Note: the PDK is modified. The flow below ran on IHP SG13G2 with a modified .lib file, in which the cells' delays, pin capacitances and power were randomly rescaled. The results are therefore not those of the original IHP SG13G2. The other PDK files (.lef, .gds, wire RC) are unchanged.

**src/rtl/alu_ctrl_pkg.sv**
```systemverilog
// Shared types for the ALU control sequencer: operation codes, FSM states and
// the packed bundle of datapath control strobes.
package alu_ctrl_pkg;

  localparam int unsigned CTRL_W = 5;

  typedef logic [CTRL_W-1:0] op_t;

  localparam op_t LOAD   = op_t'(0);
  localparam op_t ADD    = op_t'(1);
  localparam op_t SUB    = op_t'(2);
  localparam op_t AND_OP = op_t'(3);
  localparam op_t INC    = op_t'(4);
  localparam op_t NOT_OP = op_t'(5);
  localparam op_t XOR_OP = op_t'(6);
  localparam op_t SLT    = op_t'(7);
  localparam op_t OR_OP  = op_t'(8);
  localparam op_t DIV    = op_t'(9);
  localparam op_t MULT   = op_t'(10);
  localparam op_t ADDU   = op_t'(11);
  localparam op_t MFHI   = op_t'(12);
  localparam op_t MFLO   = op_t'(13);
  localparam op_t BEQ    = op_t'(14);
  localparam op_t BNE    = op_t'(15);
  localparam op_t BLEZ   = op_t'(16);
  localparam op_t BGTZ   = op_t'(17);
  localparam op_t SFT    = op_t'(18);

  typedef enum logic [2:0] {
    IDLE,
    ISSUE,
    MD_START,
    MD_WAIT,
    MD_STORE
  } state_t;

  typedef struct packed {
    logic [1:0] cond_type;
    logic       div_op;
    logic       mult_op;
    logic [2:0] alu_op;
    logic       or_op;
    logic       overflow_op;
    logic [2:0] src_out;
    logic [1:0] store_md;
    logic       alu_out_save;
  } ctrl_t;

  localparam ctrl_t CTRL_ZERO = '0;

  // HI/LO write strobe: div results land as 01, mult results as 10.
  function automatic logic [1:0] store_code(input logic is_div);
    return is_div ? 2'b01 : 2'b10;
  endfunction

endpackage

```
**src/rtl/alu_ctrl_seq_if.sv**
```systemverilog
// Request handshake between the main control FSM (master) and the sequencer (slave).
interface alu_ctrl_seq_if;
  import alu_ctrl_pkg::*;

  logic              req_valid;
  logic [CTRL_W-1:0] req_type;
  logic              req_ready;

  modport master (output req_valid, output req_type, input req_ready);
  modport slave  (input req_valid, input req_type, output req_ready);

endinterface

```
**src/rtl/alu_ctrl_decode.sv**
```systemverilog
// Combinational operation-code decode into control strobes plus mult/div and
// illegal-code classification.
module alu_ctrl_decode
  import alu_ctrl_pkg::*;
(
  input  logic [CTRL_W-1:0] code,
  output ctrl_t             ctrl,
  output logic              is_md,
  output logic              is_div,
  output logic              is_illegal
);

  always_comb begin
    ctrl       = CTRL_ZERO;
    is_md      = 1'b0;
    is_div     = 1'b0;
    is_illegal = 1'b0;
    unique case (code)
      LOAD:   begin ctrl.alu_op = 3'b000; ctrl.src_out = 3'b011; ctrl.alu_out_save = 1'b1; end
      ADD:    begin ctrl.alu_op = 3'b001; ctrl.src_out = 3'b011; ctrl.overflow_op = 1'b1; ctrl.alu_out_save = 1'b1; end
      SUB:    begin ctrl.alu_op = 3'b010; ctrl.src_out = 3'b011; ctrl.overflow_op = 1'b1; ctrl.alu_out_save = 1'b1; end
      AND_OP: begin ctrl.alu_op = 3'b011; ctrl.src_out = 3'b011; ctrl.alu_out_save = 1'b1; end
      INC:    begin ctrl.alu_op = 3'b100; ctrl.src_out = 3'b011; ctrl.overflow_op = 1'b1; ctrl.alu_out_save = 1'b1; end
      NOT_OP: begin ctrl.alu_op = 3'b101; ctrl.src_out = 3'b011; ctrl.alu_out_save = 1'b1; end
      XOR_OP: begin ctrl.alu_op = 3'b110; ctrl.src_out = 3'b011; ctrl.alu_out_save = 1'b1; end
      SLT:    begin ctrl.alu_op = 3'b111; ctrl.src_out = 3'b010; ctrl.alu_out_save = 1'b1; end
      OR_OP:  begin ctrl.or_op = 1'b1; ctrl.src_out = 3'b100; ctrl.alu_out_save = 1'b1; end
      DIV:    begin is_md = 1'b1; is_div = 1'b1; end
      MULT:   is_md = 1'b1;
      ADDU:   begin ctrl.alu_op = 3'b001; ctrl.src_out = 3'b011; ctrl.alu_out_save = 1'b1; end
      MFHI:   begin ctrl.src_out = 3'b001; ctrl.alu_out_save = 1'b1; end
      MFLO:   begin ctrl.src_out = 3'b000; ctrl.alu_out_save = 1'b1; end
      BEQ:    ctrl.cond_type = 2'b00;
      BNE:    ctrl.cond_type = 2'b01;
      BLEZ:   ctrl.cond_type = 2'b10;
      BGTZ:   ctrl.cond_type = 2'b11;
      SFT:    begin ctrl.src_out = 3'b110; ctrl.alu_out_save = 1'b1; end
      default: is_illegal = 1'b1;
    endcase
  end

endmodule

```
**src/rtl/alu_ctrl_seq.sv**
```systemverilog
// Handshaked ALU control sequencer: registers decoded strobes for single-cycle
// ops and walks mult/div ops through start, wait (with watchdog) and store.
module alu_ctrl_seq
  import alu_ctrl_pkg::*;
#(
  parameter int unsigned MD_TIMEOUT = 40
) (
  input  logic                clk,
  input  logic                reset_n,
  input  logic                flush,
  alu_ctrl_seq_if.slave       req,
  input  logic                md_done,
  output logic [1:0]          condType,
  output logic                divOp,
  output logic                multOp,
  output logic [2:0]          ALUOp,
  output logic                orOp,
  output logic                overflowOp,
  output logic [2:0]          SrcOut,
  output logic [1:0]          StoreMD,
  output logic                ALUOutSave,
  output logic                busy,
  output logic                err_illegal,
  output logic                err_timeout
);

  localparam int unsigned CNT_W    = (MD_TIMEOUT > 2) ? $clog2(MD_TIMEOUT) : 1;
  localparam logic [CNT_W-1:0] CNT_LAST = CNT_W'(MD_TIMEOUT - 1);

  state_t           state;
  ctrl_t            ctrl_q;
  logic [CNT_W-1:0] wd_cnt;

  ctrl_t dec_ctrl;
  logic  dec_md;
  logic  dec_div;
  logic  dec_illegal;
  ctrl_t md_ctrl;
  ctrl_t store_ctrl;
  logic  accept;

  alu_ctrl_decode u_decode (
    .code       (req.req_type),
    .ctrl       (dec_ctrl),
    .is_md      (dec_md),
    .is_div     (dec_div),
    .is_illegal (dec_illegal)
  );

  // Flush blocks acceptance in the same cycle so an aborted request is never taken.
  assign req.req_ready = ((state == IDLE) || (state == ISSUE)) && !flush;
  assign accept        = req.req_valid && req.req_ready;

  // Strobe patterns for entering MD_START and MD_STORE.
  always_comb begin
    md_ctrl            = CTRL_ZERO;
    md_ctrl.div_op     = dec_div;
    md_ctrl.mult_op    = !dec_div;
    store_ctrl          = CTRL_ZERO;
    store_ctrl.store_md = store_code(ctrl_q.div_op);
  end

  always_ff @(posedge clk) begin
    if (!reset_n || flush) begin
      state       <= IDLE;
      ctrl_q      <= CTRL_ZERO;
      wd_cnt      <= '0;
      err_illegal <= 1'b0;
      err_timeout <= 1'b0;
    end else begin
      err_illegal <= 1'b0;
      err_timeout <= 1'b0;
      unique case (state)
        IDLE, ISSUE: begin
          if (accept && dec_illegal) begin
            state       <= IDLE;
            ctrl_q      <= CTRL_ZERO;
            err_illegal <= 1'b1;
          end else if (accept && dec_md) begin
            state  <= MD_START;
            ctrl_q <= md_ctrl;
          end else if (accept) begin
            state  <= ISSUE;
            ctrl_q <= dec_ctrl;
          end else begin
            state  <= IDLE;
            ctrl_q <= CTRL_ZERO;
          end
        end
        MD_START: begin
          if (md_done) begin
            state  <= MD_STORE;
            ctrl_q <= store_ctrl;
          end else begin
            state  <= MD_WAIT;
            wd_cnt <= '0;
          end
        end
        MD_WAIT: begin
          // A completion on the last watchdog cycle still wins over the timeout.
          if (md_done) begin
            state  <= MD_STORE;
            ctrl_q <= store_ctrl;
          end else if (wd_cnt == CNT_LAST) begin
            state       <= IDLE;
            ctrl_q      <= CTRL_ZERO;
            err_timeout <= 1'b1;
          end else begin
            wd_cnt <= wd_cnt + CNT_W'(1);
          end
        end
        MD_STORE: begin
          state  <= IDLE;
          ctrl_q <= CTRL_ZERO;
        end
        default: begin
          state  <= IDLE;
          ctrl_q <= CTRL_ZERO;
        end
      endcase
    end
  end

  assign condType   = ctrl_q.cond_type;
  assign divOp      = ctrl_q.div_op;
  assign multOp     = ctrl_q.mult_op;
  assign ALUOp      = ctrl_q.alu_op;
  assign orOp       = ctrl_q.or_op;
  assign overflowOp = ctrl_q.overflow_op;
  assign SrcOut     = ctrl_q.src_out;
  assign StoreMD    = ctrl_q.store_md;
  assign ALUOutSave = ctrl_q.alu_out_save;
  assign busy       = (state != IDLE);

endmodule

```
**src/flat_wrapper.sv**
```systemverilog
// flat-port wrapper written by rule: the top's interface ports become plain ports
module alu_ctrl_seq_flat import alu_ctrl_pkg::*;
#(
  parameter int unsigned MD_TIMEOUT = 40
)
  (clk, reset_n, flush, md_done, condType, divOp, multOp, ALUOp, orOp, overflowOp, SrcOut, StoreMD, ALUOutSave, busy, err_illegal, err_timeout, req_req_valid, req_req_type, req_req_ready);
  alu_ctrl_seq_if req_i ();
  input  logic clk;
  input  logic reset_n;
  input  logic flush;
  input  logic md_done;
  output logic [1:0] condType;
  output logic divOp;
  output logic multOp;
  output logic [2:0] ALUOp;
  output logic orOp;
  output logic overflowOp;
  output logic [2:0] SrcOut;
  output logic [1:0] StoreMD;
  output logic ALUOutSave;
  output logic busy;
  output logic err_illegal;
  output logic err_timeout;
  input wire logic [$bits(req_i.req_valid)-1:0] req_req_valid;
  input wire logic [$bits(req_i.req_type)-1:0] req_req_type;
  output wire logic [$bits(req_i.req_ready)-1:0] req_req_ready;
  assign req_i.req_valid = req_req_valid;
  assign req_i.req_type = req_req_type;
  assign req_req_ready = req_i.req_ready;
  alu_ctrl_seq #(.MD_TIMEOUT(MD_TIMEOUT)) u_core (.clk(clk), .reset_n(reset_n), .flush(flush), .req(req_i), .md_done(md_done), .condType(condType), .divOp(divOp), .multOp(multOp), .ALUOp(ALUOp), .orOp(orOp), .overflowOp(overflowOp), .SrcOut(SrcOut), .StoreMD(StoreMD), .ALUOutSave(ALUOutSave), .busy(busy), .err_illegal(err_illegal), .err_timeout(err_timeout));
endmodule
```
**config.mk**
```make
export PLATFORM = ihp-sg13g2
export DESIGN_NAME = alu_ctrl_seq_flat
export DESIGN_NICKNAME = d
export VERILOG_FILES = /design/src/rtl/alu_ctrl_pkg.sv /design/src/rtl/alu_ctrl_seq_if.sv /design/src/rtl/alu_ctrl_decode.sv /design/src/rtl/alu_ctrl_seq.sv /design/src/flat_wrapper.sv
export SDC_FILE = /design/constraint.sdc
export NUM_CORES = 1
export LEC_CHECK = 0
export ABC_CLOCK_PERIOD_IN_PS = 1250
export BUFFER_PORTS_ARGS = -buffer_cell sg13g2_buf_2
export CAP_MARGIN = 10
export CORE_MARGIN = 20
export CORE_UTILIZATION = 55
export CTS_CLUSTER_SIZE = 5
export DETAILED_ROUTE_END_ITERATION = 7
export GPL_TIMING_DRIVEN = 0
export LIB_FILES = /design/modified/sg13g2_stdcell_typ_1p20V_25C.lib
export PLACE_DENSITY = 0.82
export SETUP_SLACK_MARGIN = 0.05
export SLEW_MARGIN = 15
export SYNTH_ARGS = -nofsm -noshare
export SYNTH_HDL_FRONTEND = slang
export SYNTH_SLANG_ARGS = --single-unit
```
**constraint.sdc**
```tcl
create_clock -name clk -period 1.25 [get_ports clk]
set_input_delay 0.0625 -clock clk [delete_from_list [all_inputs] [get_ports clk]]
set_output_delay 0.0625 -clock clk [all_outputs]
set_load 0.03 [all_outputs]
```
**ihp-sg13g2_excerpts/config.mk**
```make
# Some lines of ihp-sg13g2/config.mk
# A value set with ?= is a default, which the design's own settings replace.
export DONT_USE_CELLS += \
sg13g2_lgcp_1 \
sg13g2_sighold \
sg13g2_slgcp_1 \
sg13g2_dfrbp_2
export IO_PLACER_V ?= Metal2
export IO_PLACER_H ?= Metal3
export CORE_MARGIN ?= 17.5
export PLACE_DENSITY ?= 0.65
export MIN_ROUTING_LAYER    ?= Metal2
export MAX_ROUTING_LAYER    ?= Metal5
```
**ihp-sg13g2_excerpts/tech.lef**
```lef
# Some lines of ihp-sg13g2/lef/sg13g2_tech.lef
LAYER Metal2
  TYPE ROUTING ;
  DIRECTION VERTICAL ;
  PITCH 0.48 ;
  WIDTH 0.20 ;
END Metal2
LAYER Metal3
  TYPE ROUTING ;
  DIRECTION HORIZONTAL ;
  PITCH 0.42 ;
  WIDTH 0.20 ;
END Metal3
LAYER Metal4
  TYPE ROUTING ;
  DIRECTION VERTICAL ;
  PITCH 0.48 ;
  WIDTH 0.20 ;
END Metal4
LAYER Metal5
  TYPE ROUTING ;
  DIRECTION HORIZONTAL ;
  PITCH 0.42 ;
  WIDTH 0.20 ;
END Metal5
# Some lines of ihp-sg13g2/lef/sg13g2_stdcell.lef
SITE CoreSite
  CLASS CORE ;
  SIZE 0.48 BY 3.78 ;
END CoreSite
```
**ihp-sg13g2_excerpts/setRC.tcl**
```tcl
# Some lines of ihp-sg13g2/setRC.tcl
# kohm/um and pF/um, for estimates until the routed wires are extracted.
set_layer_rc -layer Metal2 -resistance 2.53519E-03 -capacitance 1.69121E-04
set_layer_rc -layer Metal3 -resistance 1.54329E-03 -capacitance 1.82832E-04
set_layer_rc -layer Metal4 -resistance 6.31424E-04 -capacitance 1.66454E-04
set_layer_rc -layer Metal5 -resistance 6.84051E-04 -capacitance 8.57431E-05
set_wire_rc -signal -resistance 2.07259E-03 -capacitance 1.73072E-04
set_wire_rc -clock -resistance 2.48603E-03 -capacitance 1.44812E-04
```
**ihp-sg13g2_excerpts/modified/cells.lib**
```liberty
/* modified .lib: these are not the original PDK's values */
/* An excerpt, not the whole library; the values are the modified ones that the flow read. Cells:
   for some kinds of gate, the type with the most instances after synthesis (run 1). It also covers
   part of the worst setup path after synthesis (run 1). Delay tables are given for some arcs of
   that path, cut to the rows and columns near its slews and loads. Where several tables fit an
   arc's edges, the slowest sets its delay; tables that set no delay on this path are left out.
   Further tables are examples, with their first few index points only. Everything else is left out.
   */
/* /design/modified/sg13g2_stdcell_typ_1p20V_25C.lib (modified) */
library (sg13g2_stdcell_typ_1p20V_25C) {
  delay_model : table_lookup;
  capacitive_load_unit (1,pf);
  leakage_power_unit : "1pW";
  time_unit : "1ns";
  voltage_unit : "1V";
  nom_voltage : 1.2;
  power_lut_template (POWER_7x7ds1) {
    variable_1 : input_transition_time;
    variable_2 : total_output_net_capacitance;
  }
  lu_table_template (TIMING_DELAY_7x7ds1) {
    variable_1 : input_net_transition;
    variable_2 : total_output_net_capacitance;
  }
  power_lut_template (passive_POWER_7x1ds1) {
    variable_1 : input_transition_time;
  }
  cell (sg13g2_a21o_1) {
    area : 12.7008;
    cell_leakage_power : 161.462;
    pin (X) {
      direction : "output";
      function : "((A1*A2)+B1)";
      max_capacitance : 0.3;
      timing () {
        related_pin : "A1";
        timing_sense : positive_unate;
        timing_type : combinational;
        cell_rise (TIMING_DELAY_7x7ds1) {
          index_1 ("0.0186, 0.0966, 0.174");
          index_2 ("0.001, 0.0234");
          values ( \
            "0.0783456, 0.146916", \
            "0.113144, 0.181835", \
            "0.137805, 0.207586" \
          );
        }
      }
      internal_power () {
        related_pin : "B1";
        rise_power (POWER_7x7ds1) {
          index_1 ("0.0186, 0.0966");
          index_2 ("0.001, 0.0234, 0.039");
          values ( \
            "0.0061412, 0.0065501, 0.00655151", \
            "0.00579136, 0.00613839, 0.00627015" \
          );
        }
      }
    }
    pin (A1) {
      direction : "input";
      capacitance : 0.00353285;
      rise_capacitance : 0.00352297;
      fall_capacitance : 0.00354275;
    }
    pin (A2) {
      direction : "input";
      capacitance : 0.00364954;
      rise_capacitance : 0.00370681;
      fall_capacitance : 0.00359226;
    }
    pin (B1) {
      direction : "input";
      capacitance : 0.00342112;
      rise_capacitance : 0.00350475;
      fall_capacitance : 0.0033375;
    }
  }
  cell (sg13g2_and2_1) {
    area : 9.072;
    cell_leakage_power : 233.937;
    pin (X) {
      direction : "output";
      function : "(A*B)";
      max_capacitance : 0.3;
    }
    pin (A) {
      direction : "input";
      capacitance : 0.00246628;
      rise_capacitance : 0.00246804;
      fall_capacitance : 0.00246452;
    }
    pin (B) {
      direction : "input";
      capacitance : 0.00246004;
      rise_capacitance : 0.00251181;
      fall_capacitance : 0.00240826;
    }
  }
  cell (sg13g2_and3_1) {
    area : 12.7008;
    pin (X) {
      direction : "output";
      function : "(A*B*C)";
      max_capacitance : 0.3;
      timing () {
        related_pin : "A";
        timing_sense : positive_unate;
        timing_type : combinational;
        cell_rise (TIMING_DELAY_7x7ds1) {
          index_1 ("0.0966, 0.174");
          index_2 ("0.001, 0.0234");
          values ( \
            "0.108313, 0.176058", \
            "0.128916, 0.198027" \
          );
        }
      }
    }
    pin (A) {
      direction : "input";
      capacitance : 0.00245965;
      rise_capacitance : 0.00245274;
      fall_capacitance : 0.00246655;
    }
    pin (B) {
      direction : "input";
      capacitance : 0.00243898;
      rise_capacitance : 0.00247983;
      fall_capacitance : 0.00239812;
    }
    pin (C) {
      direction : "input";
      capacitance : 0.00244681;
      rise_capacitance : 0.00249931;
      fall_capacitance : 0.0023943;
    }
  }
  cell (sg13g2_buf_1) {
    area : 7.2576;
    cell_leakage_power : 94.8726;
    pin (X) {
      direction : "output";
      function : "A";
      max_capacitance : 0.3;
    }
    pin (A) {
      direction : "input";
      capacitance : 0.00278397;
      rise_capacitance : 0.00282006;
      fall_capacitance : 0.00274788;
    }
  }
  cell (sg13g2_buf_2) {
    area : 9.072;
    pin (X) {
      direction : "output";
      function : "A";
      max_capacitance : 0.6;
      timing () {
        related_pin : "A";
        timing_sense : positive_unate;
        timing_type : combinational;
        cell_fall (TIMING_DELAY_7x7ds1) {
          index_1 ("0.0186, 0.0966, 0.174, 0.3294");
          index_2 ("0.001, 0.0468");
          values ( \
            "0.0457858, 0.091926", \
            "0.0729965, 0.120112", \
            "0.0908865, 0.13943", \
            "0.116125, 0.168238" \
          );
        }
      }
    }
    pin (A) {
      direction : "input";
      capacitance : 0.00322169;
      rise_capacitance : 0.00327549;
      fall_capacitance : 0.00316789;
    }
  }
  cell (sg13g2_dfrbpq_1) {
    area : 48.9888;
    cell_leakage_power : 495.201;
    pin (Q) {
      direction : "output";
      function : "IQ";
      max_capacitance : 0.3;
      timing () {
        related_pin : "CLK";
        timing_sense : non_unate;
        timing_type : rising_edge;
        cell_rise (TIMING_DELAY_7x7ds1) {
          index_1 ("0.0186, 0.0966, 0.174");
          index_2 ("0.0234, 0.039");
          values ( \
            "0.257005, 0.307252", \
            "0.301254, 0.351635", \
            "0.33089, 0.381258" \
          );
        }
      }
    }
    pin (CLK) {
      direction : "input";
      capacitance : 0.0025758;
      rise_capacitance : 0.0027615;
      fall_capacitance : 0.00235916;
      internal_power () {
        rise_power (passive_POWER_7x1ds1) {
          index_1 ("0.0186, 0.0966, 0.174");
          values ( \
            "0.0133666, 0.0128992, 0.0129311" \
          );
        }
      }
    }
    pin (D) {
      direction : "input";
      capacitance : 0.00132025;
      rise_capacitance : 0.00131086;
      fall_capacitance : 0.00132964;
    }
    pin (RESET_B) {
      direction : "input";
      capacitance : 0.00473059;
      rise_capacitance : 0.00473983;
      fall_capacitance : 0.00472289;
    }
    ff (IQ,IQN) {
      clear : "RESET_B'";
      clocked_on : "CLK";
      next_state : "D";
    }
  }
  cell (sg13g2_inv_1) {
    area : 5.4432;
    cell_leakage_power : 88.8345;
    pin (Y) {
      direction : "output";
      function : "!(A)";
      max_capacitance : 0.3;
      timing () {
        related_pin : "A";
        timing_sense : negative_unate;
        timing_type : combinational;
        cell_rise (TIMING_DELAY_7x7ds1) {
          index_1 ("0.0186, 0.0966");
          index_2 ("0.001, 0.0234, 0.039");
          values ( \
            "0.0166574, 0.0687665, 0.103791", \
            "0.0322651, 0.103177, 0.139597" \
          );
        }
      }
    }
    pin (A) {
      direction : "input";
      capacitance : 0.00349829;
      rise_capacitance : 0.00356142;
      fall_capacitance : 0.00343517;
    }
  }
  cell (sg13g2_mux2_1) {
    area : 18.144;
    cell_leakage_power : 394.142;
    pin (X) {
      direction : "output";
      function : "(!S*A0)+(S*A1)";
      max_capacitance : 0.3;
      timing () {
        related_pin : "S";
        timing_sense : negative_unate;
        timing_type : combinational;
        when : "(A0 * !A1)";
        cell_fall (TIMING_DELAY_7x7ds1) {
          index_1 ("0.0186, 0.0966");
          index_2 ("0.001, 0.0234, 0.039");
          values ( \
            "0.0970249, 0.143279, 0.168568", \
            "0.120394, 0.166598, 0.191972" \
          );
        }
      }
    }
    pin (A0) {
      direction : "input";
      capacitance : 0.00261372;
      rise_capacitance : 0.00265363;
      fall_capacitance : 0.0025738;
    }
    pin (A1) {
      direction : "input";
      capacitance : 0.00271153;
      rise_capacitance : 0.00275129;
      fall_capacitance : 0.00267178;
    }
    pin (S) {
      direction : "input";
      capacitance : 0.00474729;
      rise_capacitance : 0.00479079;
      fall_capacitance : 0.00470379;
    }
  }
  cell (sg13g2_nand2_1) {
    area : 7.2576;
    cell_leakage_power : 103.182;
    pin (Y) {
      direction : "output";
      function : "!(A*B)";
      max_capacitance : 0.3;
    }
    pin (A) {
      direction : "input";
      capacitance : 0.00363627;
      rise_capacitance : 0.00368883;
      fall_capacitance : 0.00358372;
    }
    pin (B) {
      direction : "input";
      capacitance : 0.00375243;
      rise_capacitance : 0.003901;
      fall_capacitance : 0.00360385;
    }
  }
  cell (sg13g2_nand3_1) {
    area : 9.072;
    pin (Y) {
      direction : "output";
      function : "!(A*B*C)";
      max_capacitance : 0.3;
      timing () {
        related_pin : "B";
        timing_sense : negative_unate;
        timing_type : combinational;
        cell_rise (TIMING_DELAY_7x7ds1) {
          index_1 ("0.0186, 0.0966");
          index_2 ("0.001, 0.0234, 0.039");
          values ( \
            "0.0336724, 0.106129, 0.155521", \
            "0.0650336, 0.155522, 0.206249" \
          );
        }
      }
    }
    pin (A) {
      direction : "input";
      capacitance : 0.00362851;
      rise_capacitance : 0.00367383;
      fall_capacitance : 0.00358319;
    }
    pin (B) {
      direction : "input";
      capacitance : 0.00379196;
      rise_capacitance : 0.00392479;
      fall_capacitance : 0.00365913;
    }
    pin (C) {
      direction : "input";
      capacitance : 0.00375375;
      rise_capacitance : 0.00390632;
      fall_capacitance : 0.00360119;
    }
  }
  cell (sg13g2_nor2b_1) {
    area : 9.072;
    cell_leakage_power : 224.044;
    pin (Y) {
      direction : "output";
      function : "!(A+!B_N)";
      max_capacitance : 0.3;
      timing () {
        related_pin : "A";
        timing_sense : negative_unate;
        timing_type : combinational;
        cell_rise (TIMING_DELAY_7x7ds1) {
          index_1 ("0.0186, 0.0966");
          index_2 ("0.001, 0.0234, 0.039");
          values ( \
            "0.0268447, 0.127747, 0.196275", \
            "0.0442731, 0.154554, 0.223169" \
          );
        }
      }
      internal_power () {
        related_pin : "B_N";
        rise_power (POWER_7x7ds1) {
          index_1 ("0.0186, 0.0966");
          index_2 ("0.001, 0.0234, 0.039");
          values ( \
            "0.00646144, 0.00670914, 0.00669145", \
            "0.0063139, 0.00663095, 0.00676968" \
          );
        }
      }
    }
    pin (A) {
      direction : "input";
      capacitance : 0.00292348;
      rise_capacitance : 0.00299738;
      fall_capacitance : 0.00284958;
    }
    pin (B_N) {
      direction : "input";
      capacitance : 0.00226593;
      rise_capacitance : 0.00229613;
      fall_capacitance : 0.00223574;
    }
  }
  cell (sg13g2_o21ai_1) {
    area : 9.072;
    cell_leakage_power : 111.443;
    pin (Y) {
      direction : "output";
      function : "!((A1+A2)*B1)";
      max_capacitance : 0.3;
      timing () {
        related_pin : "A1";
        timing_sense : negative_unate;
        timing_type : combinational;
        cell_rise (TIMING_DELAY_7x7ds1) {
          index_1 ("0.0186, 0.0966, 0.174");
          index_2 ("0.001, 0.0234");
          values ( \
            "0.0534732, 0.178902", \
            "0.0762786, 0.204826", \
            "0.0911072, 0.227012" \
          );
        }
      }
    }
    pin (A1) {
      direction : "input";
      capacitance : 0.00394471;
      rise_capacitance : 0.00405309;
      fall_capacitance : 0.00383634;
    }
    pin (A2) {
      direction : "input";
      capacitance : 0.0039085;
      rise_capacitance : 0.00412722;
      fall_capacitance : 0.00368978;
    }
    pin (B1) {
      direction : "input";
      capacitance : 0.00375527;
      rise_capacitance : 0.00386056;
      fall_capacitance : 0.00364998;
    }
  }
  cell (sg13g2_or2_2) {
    area : 10.8864;
    cell_leakage_power : 132.814;
    pin (X) {
      direction : "output";
      function : "(A+B)";
      max_capacitance : 0.6;
      timing () {
        related_pin : "A";
        timing_sense : positive_unate;
        timing_type : combinational;
        cell_rise (TIMING_DELAY_7x7ds1) {
          index_1 ("0.0186, 0.0966, 0.174");
          index_2 ("0.001, 0.0468");
          values ( \
            "0.0406122, 0.0842941", \
            "0.0659544, 0.110105", \
            "0.0832662, 0.128724" \
          );
        }
      }
    }
    pin (A) {
      direction : "input";
      capacitance : 0.00319292;
      rise_capacitance : 0.00317768;
      fall_capacitance : 0.00320817;
    }
    pin (B) {
      direction : "input";
      capacitance : 0.00296872;
      rise_capacitance : 0.00303684;
      fall_capacitance : 0.00290059;
    }
  }
  cell (sg13g2_tiehi) {
    area : 7.2576;
    cell_leakage_power : 48.7755;
    pin (L_HI) {
      direction : "output";
      function : "1";
    }
  }
  cell (sg13g2_xnor2_1) {
    area : 14.5152;
    cell_leakage_power : 290.203;
    pin (Y) {
      direction : "output";
      function : "!(A^B)";
      max_capacitance : 0.3;
      timing () {
        related_pin : "A";
        timing_sense : non_unate;
        timing_type : combinational;
        cell_rise (TIMING_DELAY_7x7ds1) {
          index_1 ("0.0186, 0.0966");
          index_2 ("0.001, 0.0234");
          values ( \
            "0.0386212, 0.132355", \
            "0.0581758, 0.155194" \
          );
        }
      }
    }
    pin (A) {
      direction : "input";
      capacitance : 0.00483474;
      rise_capacitance : 0.00486328;
      fall_capacitance : 0.0048062;
    }
    pin (B) {
      direction : "input";
      capacitance : 0.00437595;
      rise_capacitance : 0.00439426;
      fall_capacitance : 0.00435763;
    }
  }
}
```
Results with the modified .lib:
# Use of the excerpt's cells after synthesis (run 1)
[synth_cell_usage]
columns = ["lib_cell", "count", "area_um2"]
rows = [
  ["dfrbpq_1", 26, 1273.7],
  ["inv_1", 12, 65.3],
  ["nor2b_1", 11, 99.8],
  ["nand2_1", 10, 72.6],
  ["a21o_1", 9, 114.3],
  ["nand3_1", 9, 81.6],
  ["o21ai_1", 7, 63.5],
  ["buf_1", 4, 29.0],
  ["xnor2_1", 3, 43.5],
  ["and2_1", 3, 27.2],
  ["mux2_1", 1, 18.1],
  ["and3_1", 1, 12.7],
  ["or2_2", 1, 10.9],
  ["buf_2", 1, 9.1],
  ["tiehi", 1, 7.3],
  ["other types (16)", 61, 623.9],
  ["total", 160, 2552.6],
]

# Slew, load and delay along the worst setup path after synthesis (run 1)
# Ideal clock, no wire load.
[synth_path_start]
kind = "register to register"
launch_clock_arrival_ns = 0.0000
[synth_arcs]
columns = ["lib_cell", "pins", "edge_in_out", "input_transition_ns", "fanout", "load_cap_pF", "cell_delay_ns", "out_arrival_ns"]
rows = [
  ["dfrbpq_1", "CLK -> Q", "rise -> rise", 0.0000, 7, 0.0238, 0.2478, 0.2478],
  ["and3_1", "A -> X", "rise -> rise", 0.1215, 2, 0.0076, 0.1351, 0.3828],
  ["nand4_1", "C -> Y", "rise -> fall", 0.0460, 2, 0.0056, 0.1428, 0.5257],
  ["buf_2", "A -> X", "fall -> fall", 0.1202, 10, 0.0357, 0.1145, 0.6402],
  ["nand3_1", "B -> Y", "fall -> rise", 0.0508, 1, 0.0048, 0.0602, 0.7004],
  ["mux2_1", "S -> X", "rise -> fall", 0.0543, 1, 0.0013, 0.1084, 0.8088],
]
[synth_path_end]
arrival_ns = 0.8088
t_required_ns = 1.1128
setup_slack_ns = 0.3040

Results with the modified .lib:
==> flow_metrics.py, run 1 <==
metrics = {
    "worst_setup_path": {
        "cp_max_fo": 8,
        "reg2reg_depth": 6,
        "r2r-start": "u_core.state[0]",
        "r2r_slack_ns": 0.12,
        "cp-start-kind": "register",
        "worst-setup-path-type": "register to register",
        "regToRegEndpoint": "u_core.ALUOutSave",
        "worstPathArrival_ns": 1.16,
        "cp-end-kind": "register",
        "required_ns": 1.28,
    },
    "detailed_routing": {
        "drt.antenna.violating_nets": 0,
        "post-route-drc-count": 0,
        "drtPass1Iterations": 4,
        "vias_per_cell": 6.01,
        "drt-initial-drc-count": 133,
        "vias": 1371,
        "routed_wl_um": 5070,
        "routedWlPerCell_um": 22.2,
    },
    "clock_tree": {
        "htree_levels": 2,
        "cts_made_buffers": 5,
        "postCtsHoldBufs": 0,
        "clkTransAtPathRegs_ns": 0.06,
        "cts.sinks": 26,
        "cts_tree": "built",
        "clk_latency_ns": 0.16,
        "clock_tree.buffer_depth": 2,
        "root_buffer": "buf_2",
    },
    "sta": {
        "finalSetupViolCount": 0,
        "tns_ns": 0,
        "max_freq_mhz": 886,
        "max-slew-margin-rel": 0.881,
        "finalHoldViolations": 0,
        "fin_crit_ns": 1.13,
        "final.setup_skew_ns": 0.0120,
        "drv_fanout": 0,
        "drv_slew": 0,
        "fin_crit_sh": 0.903,
        "worstMarginPinSlew_ns": 0.299,
        "rsz0062_at_grt": "no",
    },
    "global_routing": {
        "antenna_found_initial": 0,
        "grt_overflow": 0,
        "grt_start_max_net_pins": 9,
        "grt_use_total": 0.0623,
        "grt_pass1_wl_um": 8220,
        "grt_pass1_vias": 1329,
    },
    "die": {
        "tap_cells": 0,
        "coreArea_mm2": 0.00435,
        "die_w_um": 108,
        "rows": 17,
        "fp.dieArea_mm2": 0.0117,
        "die_h_um": 108,
        "ios": 29,
        "start_util": 0.587,
    },
    "synthesis": {
        "synth_ff_type": "dfrbpq_1",
        "seq_area_frac_synth": 0.499,
        "synth-seq-cells": 26,
        "synth_area_per_cell_um2": 16.0,
        "synthTopCellsByArea": "dfrbpq_1, a21o_1, nor2b_1",
        "synth_top_area_cell": "dfrbpq_1",
        "yosysMostFrequentCell": "dfrbpq_1",
        "synthCells": 160,
        "yosysUniqueCellTypes": 31,
        "netlist_area_mm2": 0.00255,
        "ys.warnings.count": 1,
        "synthTopCellsByCount": "dfrbpq_1, inv_1, nor2b_1",
        "synth.top_cell.area_share": 0.499,
    },
    "power": {
        "p_leak_nw": 82.4,
        "power_mw": 1.74,
        "p_per_area_mw_per_mm2": 560,
        "ir_worst_vdd_uv": 12000,
    },
    "hold_path": {
        "holdPathEnd": "u_core.ALUOp[2]",
        "hold_start": "req_req_type[4]",
        "hp-class": "input port to register",
        "hold-path-cell-count": 3,
    },
    "final_layout": {
        "area_delta_synth_final_pct": 21.8,
        "layout-drive-gt1-share": 0.193,
        "nets": 238,
        "antennaDiodeCount": 0,
        "final_util": 0.715,
    },
    "placed_design": {
        "hpwl_um": 4150,
        "routabilityCongestion": 0.512,
        "io_buffers": 27,
    },
    "outcome": {
        "status": "completed",
    },
    "job": {
        "drv_cap": 0,
    },
}
[cell families after synthesis]
| family | Yosys count | synth area share |
|---|---|---|
| simple gates | 78 | 0.286 |
| compound gates | 32 | 0.133 |
| flops | 26 | 0.499 |
| buf+inv | 18 | 0.0498 |
| xor+xnor | 4 | 0.0227 |
| mux | 1 | 0.00711 |
| other cells | 1 | 0.00284 |
[worst max-delay path by stage]
| stage | start | slack [ns] | end | cells after the start |
|---|---|---|---|---|
| after CTS | u_core.wd_cnt[0] | 0.10 | u_core.ALUOutSave | 6 |
| after global routing | u_core.state[0] | 0.06 | u_core.ALUOp[1] | 6 |
| after floorplan | u_core.wd_cnt[0] | 0.30 | u_core.wd_cnt[1] | 5 |
| final | u_core.state[0] | 0.12 | u_core.ALUOutSave | 6 |
| after global placement | u_core.wd_cnt[0] | 0.22 | u_core.wd_cnt[1] | 5 |
| after detailed placement | u_core.state[2] | 0.05 | u_core.ALUOp[1] | 6 |
[per-stage QoR]
stage | instance area, um^2 | hold WS, ns | cells | setup WS, ns
2_1_floorplan | 2730 | 0.171 | 185 | 0.304
4_1_cts | 3100 | 0.0770 | 228 | 0.100
3_5_place_dp | 3040 | 0.254 | 220 | 0.0548
3_3_place_gp | 2980 | 0.273 | 212 | 0.216
6_report | 3110 | 0.0790 | 228 | 0.122
5_1_grt | 3110 | 0.0685 | 228 | 0.0551
[cell usage in the layout, fill, tap and decap left out, drive strengths merged, types with 2 or more instances in the layout]
| master | netlist | routed |
|---|---|---|
| inv | 12 | 12 |
| nor2 | 12 | 12 |
| a22oi | 6 | 6 |
| nor4 | 6 | 6 |
| and3 | 2 | 2 |
| buf | 6 | 49 |
| nand3 | 9 | 9 |
| nand3b | 2 | 2 |
| a21oi | 9 | 9 |
| a21o | 9 | 9 |
| o21ai | 7 | 7 |
| nand4 | 5 | 5 |
| dfrbpq | 26 | 26 |
| and2 | 3 | 3 |
| nand2b | 8 | 8 |
| or2 | 2 | 2 |
| nand2 | 10 | 10 |
| xnor2 | 3 | 3 |
| nor3 | 8 | 8 |
| nor2b | 11 | 11 |
| tiehi | 1 | 26 |
[metal layers]
layer	track usage	wire length, um	vias to the layer above	part of all wire
Metal5	0	0	-	0
Metal4	0	278	0	0.055
Metal3	0.0858	1930	71	0.38
Metal2	0.176	2860	614	0.56
Metal1	-	-	686	-
[where the power goes]
group	switching (mW)	internal, mW
combinational	0.0731	0.0409
clock	0.178	0.0861
sequential	0.00267	1.36
[registers in the layout, indices dropped and copies added, names as in the netlist, 2 cells and up]
register	flops
u_core.wd_cnt	6
u_core.ALUOp	3
u_core.SrcOut	3
u_core.state	3
u_core.StoreMD	2
u_core.condType	2
[what timing repair did]
item | 4_1_cts | 5_1_grt
setup buffers | 1 | 0
gates resized for setup | 0 | 3
endpoints found under the setup margin | 5 | 9
[worst max-delay path, stage by stage, from the launching register on]
cell and delay, ns:
dfrbpq_1 0.28, nor2b_1 0.13, nand4_1 0.17, and2_1 0.11, buf_8 0.06, buf_1 0.11
a21o_1 0.14
[area by class of cell]
cell class | count | area, um^2
sequential | 26 | 1280
fill | 226 | 1240
multi-input combinational | 115 | 1140
timing repair buffer | 36 | 310
tie | 26 | 189
inverter | 12 | 65.3
buffer | 6 | 61.7
clock buffer | 7 | 59.9
No activity file was read; power rests on OpenSTA's default activity.
==> inputs of run 2 (changes only) <==
Settings changed: REMOVE_ABC_BUFFERS set to 1.
Results with the modified .lib:
==> run 2 against run 1 <==
  * Sequential power is essentially flat
  * Cell count is the same
  * Clock power shrank 3%
  * Wire length shrank 5.1%
==> flow_metrics.py, run 2 (synthesis results as in run 1) <==
metrics = {
    "outcome": {
        "status": "completed",
    },
    "placed_design": {
        "routabilityCongestion": 0.546,
        "io_buffers": 28,
        "hpwl_um": 3810,
        "post-place-cells": 216,
        "dpl_cell_area_mm2": 0.00299,
    },
    "worst_setup_path": {
        "crit_cells": 6,
        "crit_path_max_incr_delay_ns": 0.27,
        "cpMaxStageDelayCell": "dfrbpq_1",
        "worstPathArrival_ns": 1.19,
        "regToRegEndpoint": "u_core.ALUOp[2]",
        "worst-path-buf-inv": 2,
        "cp-start-kind": "register",
        "crit_path_frequent_cell": "buf_2",
        "crit_end": "u_core.ALUOp[2]",
        "r2r-start": "u_core.state[0]",
        "crit_start": "u_core.state[0]",
        "r2r_slack_ns": 0.09,
        "required_ns": 1.28,
        "cp-end-kind": "register",
        "crit_family": "simple AND/OR/NAND/NOR gates",
        "worst-setup-path-type": "register to register",
        "reg2reg_depth": 6,
        "cp_max_fo": 8,
        "crit_path_cell_trace": "nor2b_1 -> nand4_1 -> buf_2 -> and2_1 -> buf_2 -> a21o_1",
    },
    "sta": {
        "fin_crit_ns": 1.16,
        "whs_ns": 0.0931,
        "drv_fanout": 0,
        "max-slew-margin-rel": 0.885,
        "worstMarginPinSlew_ns": 0.289,
        "final.setup_skew_ns": 0.00404,
        "rsz0062_at_grt": "no",
        "finalHoldViolations": 0,
        "max_freq_mhz": 864,
        "tns_ns": 0,
        "finalSetupViolCount": 0,
        "drv_slew": 0,
        "fin_crit_sh": 0.926,
    },
    "detailed_routing": {
        "post-route-drc-count": 0,
        "drt.antenna.violating_nets": 0,
        "metal4_length_um": 236,
        "vias_per_cell": 5.77,
        "routed_wl_um": 4810,
        "wl_metal3_um": 2090,
        "drtPass1Iterations": 4,
        "metal2Wirelength_um": 2480,
        "routedWlPerCell_um": 21.1,
        "drt-initial-drc-count": 140,
        "vias": 1316,
    },
    "final_layout": {
        "regMostFlops": "u_core.wd_cnt",
        "layout.cells.most_common_list": "buf_2, tiehi, dfrbpq_1",
        "final_cells": 228,
        "nFillCells": 219,
        "final_common_cell": "buf_2",
        "nets": 238,
        "area_delta_synth_final_pct": 21.3,
        "largest_reg_flops": 6,
        "layout-drive-gt1-share": 0.197,
        "final_area_mm2": 0.00310,
        "antennaDiodeCount": 0,
    },
    "die": {
        "ios": 29,
        "rows": 17,
        "tap_cells": 0,
        "fp.dieArea_mm2": 0.0117,
        "die_h_um": 108,
        "coreArea_mm2": 0.00435,
        "die_w_um": 108,
        "start_util": 0.587,
    },
    "clock_tree": {
        "clkTransAtPathRegs_ns": 0.06,
        "htree_levels": 2,
        "clock_tree.buffer_depth": 2,
        "cts_made_buffers": 5,
        "postCtsHoldBufs": 0,
        "cts_tree": "built",
        "cts.sinks": 26,
        "clk_latency_ns": 0.15,
        "root_buffer": "buf_2",
    },
    "global_routing": {
        "grt_start_max_net_pins": 9,
        "grt_use_total": 0.0601,
        "grt_pass1_wl_um": 7960,
        "grt_overflow": 0,
        "antenna_found_initial": 0,
        "grt_pass1_vias": 1342,
    },
    "power": {
        "p_leak_nw": 84.0,
        "power_mw": 1.73,
        "ir_worst_vdd_uv": 4990,
        "p_per_area_mw_per_mm2": 559,
    },
    "hold_path": {
        "hp-class": "input port to register",
    },
    "job": {
        "drv_cap": 0,
    },
}
[run 2: how the worst min path moves through the flow]
stage / startpoint / end / slack [ns] / cells after the start
floorplan: req_req_type[0] / u_core.divOp / 0.17 / 2
detailed placement: req_req_type[4] / u_core.ALUOp[2] / 0.26 / 3
CTS: req_req_type[4] / u_core.ALUOp[2] / 0.09 / 3
finish: req_req_type[4] / u_core.ALUOp[2] / 0.09 / 3
global placement: md_done / u_core.state[2] / 0.27 / 3
global route: req_req_type[3] / u_core.overflowOp / 0.07 / 3
[run 2: through the flow]
stage	util	setup slack (ns)
after global placement	0.673	-0.289
after CTS	0.705	0.0550
after detailed placement	0.688	-0.153
after floorplan	-	-0.0579
after global routing	0.712	0.0466
final	0.712	0.0920
[run 2: report_power, final]
part	internal [mW]	switching (mW)
registers	1.36	0.00247
clock network	0.0858	0.169
logic	0.0403	0.0700
[run 2: layout make-up]
type / instances / area [um^2] / share of cell area
sequential: 26 / 1280 / 0.413
clock buffer: 7 / 59.9 / 0.0193
tie: 26 / 189 / 0.0609
timing repair buffer: 42 / 359 / 0.116
multi-input combinational: 115 / 1140 / 0.370
inverter: 12 / 65.3 / 0.0211
[run 2: worst min-delay path, cell delays in order]
cell    delay (ns)
buf_2         0.04
nor4_1        0.03
a21o_1        0.07
[run 2: repair_timing]
item	4_1_cts	5_1_grt
gates resized for setup	4	1
pin swaps	1	1
setup buffers	1	4
endpoints found under the setup margin	17	8
[run 2: routing by layer]
metal	track usage	share of wire	vias up
Metal2	0.154	0.52	580
Metal4	0.00121	0.049	0
Metal1	-	-	685
Metal5	0	0	-
Metal3	0.0930	0.44	51
